--- config.mk ---
export PLATFORM = ihp-sg13g2
export DESIGN_NAME = mips_multicycle_flat
export DESIGN_NICKNAME = d
export VERILOG_FILES = /design/src/rtl/mips_multicycle_if.sv /design/src/rtl/mips_multicycle.sv /design/src/flat_wrapper.sv
export SDC_FILE = /design/constraint.sdc
export NUM_CORES = 2
export LEC_CHECK = 0
export ABC_CLOCK_PERIOD_IN_PS = 2800
export BUFFER_PORTS_ARGS = -buffer_cell sg13g2_buf_2
export CAP_MARGIN = 10
export CORE_MARGIN = 20
export CORE_UTILIZATION = 31
export CTS_CLUSTER_SIZE = 8
export DETAILED_ROUTE_END_ITERATION = 8
export GPL_TIMING_DRIVEN = 1
export PLACE_DENSITY = 0.49
export SLEW_MARGIN = 20
export SYNTH_ARGS = -nofsm -noshare
export SYNTH_HDL_FRONTEND = slang
export SYNTH_SLANG_ARGS = --single-unit
--- constraint.sdc ---
create_clock -name clk -period 2.8 [get_ports clk]
set_input_delay 0.56 -clock clk [delete_from_list [all_inputs] [get_ports clk]]
set_output_delay 0.56 -clock clk [all_outputs]
set_load 0.01 [all_outputs]
--- src/rtl/mips_multicycle_if.sv ---
// Memory bus between the multicycle core (master) and its memory (slave).
// A request completes at the clock edge where mem_req and mem_ack are both 1.
interface mips_multicycle_if;
  logic        mem_req;
  logic        mem_we;
  logic [31:0] mem_addr;
  logic [31:0] mem_wdata;
  logic [31:0] mem_rdata;
  logic        mem_ack;

  modport master (
    output mem_req, mem_we, mem_addr, mem_wdata,
    input  mem_rdata, mem_ack
  );

  modport slave (
    input  mem_req, mem_we, mem_addr, mem_wdata,
    output mem_rdata, mem_ack
  );
endinterface

--- src/rtl/mips_multicycle.sv ---
// Multicycle MIPS subset core (FETCH/DECODE/EXEC/MEM/WB/HALT) with a single
// req/ack memory port shared between instruction fetch and data access.
module mips_multicycle #(
  parameter logic [31:0] RESET_PC        = 32'h0000_3000,
  parameter bit          HALT_ON_ILLEGAL = 1'b1
) (
  input  logic              clk,
  input  logic              PcReSet,
  mips_multicycle_if.master mem,
  output logic [31:0]       PC,
  output logic [31:0]       Instruction,
  output logic              retire,
  output logic              illegal
);

  typedef enum logic [2:0] {
    S_FETCH  = 3'd0,
    S_DECODE = 3'd1,
    S_EXEC   = 3'd2,
    S_MEM    = 3'd3,
    S_WB     = 3'd4,
    S_HALT   = 3'd5
  } state_t;

  localparam logic [5:0] OP_RTYPE = 6'h00;
  localparam logic [5:0] OP_J     = 6'h02;
  localparam logic [5:0] OP_JAL   = 6'h03;
  localparam logic [5:0] OP_BEQ   = 6'h04;
  localparam logic [5:0] OP_ORI   = 6'h0d;
  localparam logic [5:0] OP_LUI   = 6'h0f;
  localparam logic [5:0] OP_LW    = 6'h23;
  localparam logic [5:0] OP_SW    = 6'h2b;
  localparam logic [5:0] FN_JR    = 6'h08;
  localparam logic [5:0] FN_ADDU  = 6'h21;
  localparam logic [5:0] FN_SUBU  = 6'h23;
  localparam logic [5:0] FN_SLT   = 6'h2a;

  state_t      r_state;
  state_t      w_next;
  logic [31:0] r_pc;
  logic [31:0] r_ir;
  logic [31:0] r_a;
  logic [31:0] r_b;
  logic [31:0] r_wdata;
  logic [31:0] r_maddr;
  logic [4:0]  r_wreg;
  logic        r_illegal;
  logic [31:0] r_regs [0:31];

  logic [5:0]  w_op;
  logic [5:0]  w_funct;
  logic [4:0]  w_rs;
  logic [4:0]  w_rt;
  logic [4:0]  w_rd;
  logic [15:0] w_imm;
  logic [31:0] w_simm;
  logic [31:0] w_maddr;
  logic [31:0] w_alu;
  logic [4:0]  w_dest;
  logic        w_is_alu;
  logic        w_is_jr;
  logic        w_is_beq;
  logic        w_is_j;
  logic        w_is_jal;
  logic        w_is_lw;
  logic        w_is_sw;
  logic        w_bad_op;
  logic        w_misaligned;
  logic        w_bad;
  logic        w_req;
  logic        w_we;
  logic        w_retire;

  assign w_op    = r_ir[31:26];
  assign w_rs    = r_ir[25:21];
  assign w_rt    = r_ir[20:16];
  assign w_rd    = r_ir[15:11];
  assign w_funct = r_ir[5:0];
  assign w_imm   = r_ir[15:0];
  assign w_simm  = {{16{w_imm[15]}}, w_imm};
  assign w_maddr = r_a + w_simm;

  // Instruction decode and ALU result, evaluated from IR and the operand latches
  always_comb begin
    w_is_alu = 1'b0;
    w_is_jr  = 1'b0;
    w_is_beq = 1'b0;
    w_is_j   = 1'b0;
    w_is_jal = 1'b0;
    w_is_lw  = 1'b0;
    w_is_sw  = 1'b0;
    w_bad_op = 1'b0;
    w_alu    = 32'h0000_0000;
    w_dest   = w_rt;
    case (w_op)
      OP_RTYPE: begin
        w_dest = w_rd;
        case (w_funct)
          FN_ADDU: begin w_is_alu = 1'b1; w_alu = r_a + r_b; end
          FN_SUBU: begin w_is_alu = 1'b1; w_alu = r_a - r_b; end
          FN_SLT:  begin w_is_alu = 1'b1; w_alu = {31'd0, ($signed(r_a) < $signed(r_b))}; end
          FN_JR:   w_is_jr = 1'b1;
          default: w_bad_op = 1'b1;
        endcase
      end
      OP_J:    w_is_j   = 1'b1;
      OP_JAL:  w_is_jal = 1'b1;
      OP_BEQ:  w_is_beq = 1'b1;
      OP_ORI:  begin w_is_alu = 1'b1; w_alu = r_a | {16'h0000, w_imm}; end
      OP_LUI:  begin w_is_alu = 1'b1; w_alu = {w_imm, 16'h0000}; end
      OP_LW:   w_is_lw  = 1'b1;
      OP_SW:   w_is_sw  = 1'b1;
      default: w_bad_op = 1'b1;
    endcase
  end

  // Misaligned accesses are rejected in EXEC so MEM never sees a bad address
  assign w_misaligned = (w_is_lw | w_is_sw) & (w_maddr[1:0] != 2'b00);
  assign w_bad        = w_bad_op | w_misaligned;

  // State register
  always_ff @(posedge clk) begin
    if (!PcReSet) begin
      r_state <= S_FETCH;
    end else begin
      r_state <= w_next;
    end
  end

  // Next-state, memory request and retire decode
  always_comb begin
    w_next   = r_state;
    w_req    = 1'b0;
    w_we     = 1'b0;
    w_retire = 1'b0;
    case (r_state)
      S_FETCH: begin
        w_req = 1'b1;
        if (mem.mem_ack) begin
          w_next = S_DECODE;
        end else begin
          w_next = S_FETCH;
        end
      end
      S_DECODE: w_next = S_EXEC;
      S_EXEC: begin
        if (w_bad) begin
          if (HALT_ON_ILLEGAL) begin
            w_next = S_HALT;
          end else begin
            w_retire = 1'b1;
            w_next   = S_FETCH;
          end
        end else if (w_is_alu) begin
          w_next = S_WB;
        end else if (w_is_lw || w_is_sw) begin
          w_next = S_MEM;
        end else begin
          w_retire = 1'b1;
          w_next   = S_FETCH;
        end
      end
      S_MEM: begin
        w_req = 1'b1;
        w_we  = w_is_sw;
        if (mem.mem_ack) begin
          w_retire = w_is_sw;
          w_next   = w_is_sw ? S_FETCH : S_WB;
        end else begin
          w_next = S_MEM;
        end
      end
      S_WB: begin
        w_retire = 1'b1;
        w_next   = S_FETCH;
      end
      S_HALT:  w_next = S_HALT;
      default: w_next = S_FETCH;
    endcase
  end

  assign mem.mem_req   = w_req & PcReSet;
  assign mem.mem_we    = w_we;
  assign mem.mem_addr  = (r_state == S_MEM) ? r_maddr : r_pc;
  assign mem.mem_wdata = r_b;
  assign PC            = r_pc;
  assign Instruction   = r_ir;
  assign retire        = w_retire & PcReSet;
  assign illegal       = r_illegal;

  // Datapath: PC, IR, operand latches, register file and sticky illegal flag
  always_ff @(posedge clk) begin
    if (!PcReSet) begin
      r_pc      <= RESET_PC;
      r_ir      <= 32'h0000_0000;
      r_a       <= 32'h0000_0000;
      r_b       <= 32'h0000_0000;
      r_wdata   <= 32'h0000_0000;
      r_maddr   <= 32'h0000_0000;
      r_wreg    <= 5'd0;
      r_illegal <= 1'b0;
      for (int i = 0; i < 32; i++) begin
        r_regs[i] <= 32'h0000_0000;
      end
    end else begin
      case (r_state)
        S_FETCH: begin
          if (mem.mem_ack) begin
            r_ir <= mem.mem_rdata;
            r_pc <= r_pc + 32'd4;
          end
        end
        S_DECODE: begin
          r_a <= (w_rs == 5'd0) ? 32'h0000_0000 : r_regs[w_rs];
          r_b <= (w_rt == 5'd0) ? 32'h0000_0000 : r_regs[w_rt];
        end
        S_EXEC: begin
          if (w_bad) begin
            r_illegal <= 1'b1;
          end else begin
            r_wdata <= w_alu;
            r_wreg  <= w_dest;
            r_maddr <= w_maddr;
            // r_pc already points past this instruction, giving no delay slot
            if (w_is_beq && (r_a == r_b)) begin
              r_pc <= r_pc + {w_simm[29:0], 2'b00};
            end
            if (w_is_j || w_is_jal) begin
              r_pc <= {r_pc[31:28], r_ir[25:0], 2'b00};
            end
            if (w_is_jal) begin
              r_regs[31] <= r_pc;
            end
            if (w_is_jr) begin
              r_pc <= r_a;
            end
          end
        end
        S_MEM: begin
          if (mem.mem_ack && w_is_lw) begin
            r_wdata <= mem.mem_rdata;
          end
        end
        S_WB: begin
          if (r_wreg != 5'd0) begin
            r_regs[r_wreg] <= r_wdata;
          end
        end
        default: ;
      endcase
    end
  end

endmodule

--- src/flat_wrapper.sv ---
// flat-port wrapper written by rule: the top's interface ports become plain ports
module mips_multicycle_flat 
#(
  parameter logic [31:0] RESET_PC        = 32'h0000_3000,
  parameter bit          HALT_ON_ILLEGAL = 1'b1
)
  (clk, PcReSet, PC, Instruction, retire, illegal, mem_mem_req, mem_mem_we, mem_mem_addr, mem_mem_wdata, mem_mem_rdata, mem_mem_ack);
  mips_multicycle_if mem_i ();
  input  logic clk;
  input  logic PcReSet;
  output logic [31:0] PC;
  output logic [31:0] Instruction;
  output logic retire;
  output logic illegal;
  output wire logic [$bits(mem_i.mem_req)-1:0] mem_mem_req;
  output wire logic [$bits(mem_i.mem_we)-1:0] mem_mem_we;
  output wire logic [$bits(mem_i.mem_addr)-1:0] mem_mem_addr;
  output wire logic [$bits(mem_i.mem_wdata)-1:0] mem_mem_wdata;
  input wire logic [$bits(mem_i.mem_rdata)-1:0] mem_mem_rdata;
  input wire logic [$bits(mem_i.mem_ack)-1:0] mem_mem_ack;
  assign mem_mem_req = mem_i.mem_req;
  assign mem_mem_we = mem_i.mem_we;
  assign mem_mem_addr = mem_i.mem_addr;
  assign mem_mem_wdata = mem_i.mem_wdata;
  assign mem_i.mem_rdata = mem_mem_rdata;
  assign mem_i.mem_ack = mem_mem_ack;
  mips_multicycle #(.RESET_PC(RESET_PC), .HALT_ON_ILLEGAL(HALT_ON_ILLEGAL)) u_core (.clk(clk), .PcReSet(PcReSet), .mem(mem_i), .PC(PC), .Instruction(Instruction), .retire(retire), .illegal(illegal));
endmodule
==> flow_summary.ini <==
[outcome]
status = complete, but fails checks
violations = fanout limit

[global_route]
track_usage_pct = 10.15
grt_pass1_wl_mm = 562.1
grt.overflow.total = 0
antenna_found_initial = 8
grt_max_degree = 17
grt_pass1_vias = 64520

[sta]
slew_headroom_pct = 70.51
finalMaxSlewViolations = 0
drv_fanout = 1
post-route-min-period_ps = 2588
hold_violations = 0
whs_ps = 290.5
tightest_slew_ps = 739.4
fmax_mhz = 386.4
setup_viol = 0
clock_skew_ps = 19.07
rsz0062_at_grt = no
final.setup.tns_ps = 0
fin_crit_sh_pct = 92.42

[clocking]
htree_levels = 5
cts.path.max_buffers = 4
root_buffer = buf_16
clkTransAtPathRegs_ps = 30
insertion_delay_ps = 460
tritoncts = built
hold_buffers = 0
cts_made_buffers = 200
cts_sinks = 1203

[flow_run]
cap_violations = 0

[cells_and_area]
nets = 9982
syn_to_final_growth_pct = 16.49
diodes = 0
final_area_um2 = 158300
drive_gt1_share_pct = 7.594

[pwr]
power.density_nw_per_um2 = 279.5
p_leak_nw = 18050
ir_worst_vdd_mv = 14.69

[placed_design]
dp_hpwl_mm = 317.1
gp_congestion = 0.5158
io_buffers = 166
placed_area_um2 = 148700

[setup_path]
path_class = reg -> reg
critPathRequiredTime_ps = 3110
path_cells = buf_1 -> and3_1 -> and4_1 -> nand2_2 -> nor4_2 -> and4_1 -> and2_1 -> and3_1 -> and2_1 -> a21oi_1 -> nor3_1 -> a21oi_1 -> nor3_1
critPathCaptureType = register
cp_slowest_cell = and4_1
r2r.worst_path.cells = 13
cp-start-kind = register
cpPeakStageDelay_ps = 260
worstPathArrival_ps = 2900
crit_family = simple AND/OR/NAND/NOR gates
path_buf_inv = 1
path_max_fanout = 8
critical_path_depth = 13

[worst_hold_path]
whs_path_depth = 3
hold_class = in -> reg

[die]
die_area_um2 = 492800
pin_count = 167
die_x_um = 702.0
rows = 174
start_util_pct = 31.23
die_h_um = 702.0
n_tap_cell = 0
core_um2 = 435000

[synth]
synth_seq_cells = 1203
synthDistinctLibCells = 41
synthesis.area_um2 = 135900
synth_common_cells = 2258 x nand2_1, 1217 x o21ai_1, 1203 x dfrbpq_1
synth_top_area_share_pct = 43.38
ys_top_cells_by_area = dfrbpq_1 43%, mux4_1 16%, nand2_1 12%, o21ai_1 8.1%, buf_1 4.3%
dominantRegCellSynth = dfrbpq_1
syn_area_per_cell_um2 = 16.74
syn_inst = 8117
synth_top_area_cell = dfrbpq_1
yosysSeqAreaShare_pct = 43.38
yosys_warnings = 1
synthMostInstantiatedCell = nand2_1

[routing]
routed-via-count = 65080
drc_errors = 0
ant_nets = 0
routedWlPerCell_um = 40.18
drt-total-wl_mm = 400.0
first_pass_iters = 5
viasPerCell = 6.537
drt_iter0_drc = 4224
==> worst paths after layout <==
| path | slack [ps] | startpoint | to |
|---|---|---|---|
| worst max-delay path | 210 | u_core.PC[3]$_SDFFE_PN0P_ | u_core.PC[31]$_SDFFE_PN0P_ |
| worst min-delay path | 290 | mem_mem_rdata[8] | u_core.Instruction[8]$_SDFFE_PN0P_ |
| worst max register to register | 210 | u_core.PC[3]$_SDFFE_PN0P_ | u_core.PC[31]$_SDFFE_PN0P_ |
| worst min register to register | 290 | u_core.r_maddr[2]$_SDFFE_PN0P_ | u_core.r_maddr[2]$_SDFFE_PN0P_ |
==> worst reg2reg max path, stage delays in order, from the launching register on <==
cell and delay (ps):
dfrbpq_1 190, buf_1 200, and3_1 210, and4_1 260
nand2_2 140, nor4_2 240, and4_1 250, and2_1 170
and3_1 240, and2_1 180, a21oi_1 90, nor3_1 90
a21oi_1 60, nor3_1 120
==> flip-flops by register name, summed over array words and instances, names as in the netlist, named ones only <==
signal,count
u_core.illegal,1
u_core.r_state,3
u_core.r_a,32
u_core.PC,32
u_core.mem.mem_wdata,32
u_core.Instruction,32
u_core.r_wdata,32
u_core.r_wreg,5
u_core.r_regs,992
u_core.r_maddr,32
==> cell type report <==
cell class                 instances  area (um2)
fill                           27480      276800
tie                             1203        8731
inverter                         147       805.6
sequential                      1203       58940
clock buffer                     210        9526
timing repair buffer            1466       12740
multi-input combinational       5726       67510
==> cells by family (layout without fill, tap and decap cells) <==
group,after synthesis,after routing,share of synthesized area [%]
xor+xnor,120,120,1.282
mux,736,736,18.16
buf+inv,1187,1823,6.944
compound gates,1753,1753,12.35
simple gates,3117,3117,17.87
flops,1203,1203,43.38
other cells,1,1203,0.005343
==> cell usage in the layout, fill, tap and decap left out, types with 50 or more instances in the layout <==
cell,instances
buf_1,962
a22oi_1,207
nor2_1,297
mux2_1,169
dfrbpq_1,1200
nand3_1,92
xnor2_1,87
buf_16,210
a21oi_1,222
inv_1,144
buf_8,65
nand2_1,2257
mux4_1,567
a221oi_1,65
o21ai_1,1217
tiehi,1203
nor3_1,117
nor2b_1,50
nand2b_1,55
buf_2,394
==> layer usage <==
metal / up-vias / routed length (um) / part of all wire [%] / global-route usage [%]
Metal1: 32150 / - / - / -
Metal2: 30990 / 190800 / 48 / 22.78
Metal3: 1897 / 194000 / 48 / 17.93
Metal4: 37 / 14720 / 3.7 / 0.2759
Metal5: - / 513 / 0.13 / 0.02105
==> power by group <==
| group | total (W) | internal [W] | switching [W] |
|---|---|---|---|
| Clock | 0.0168 | 0.0109 | 0.00585 |
| Sequential | 0.0235 | 0.0234 | 0.000147 |
| Combinational | 0.00391 | 0.00198 | 0.00193 |
==> metrics by stage <==
step	worst slack (ps)	power, W	utilization, %	std cells
final	212.2	0.04424	36.38	9955
after global routing	2.934	0.04519	36.38	9955
after CTS	23.55	0.04424	36.36	9953
after detailed placement	136.6	0.02758	34.17	9744
after global placement	121.4	0.02758	34.17	9744
after floorplan	601.7	0.02657	-	9319
==> timing repair <==
item / CTS / global route
setup buffers: 0 / 2
pin swaps: 0 / 2
gates resized for setup: 6 / 9
setup endpoints to repair: 1 / 5
No activity file was read; power rests on OpenSTA's default activity.
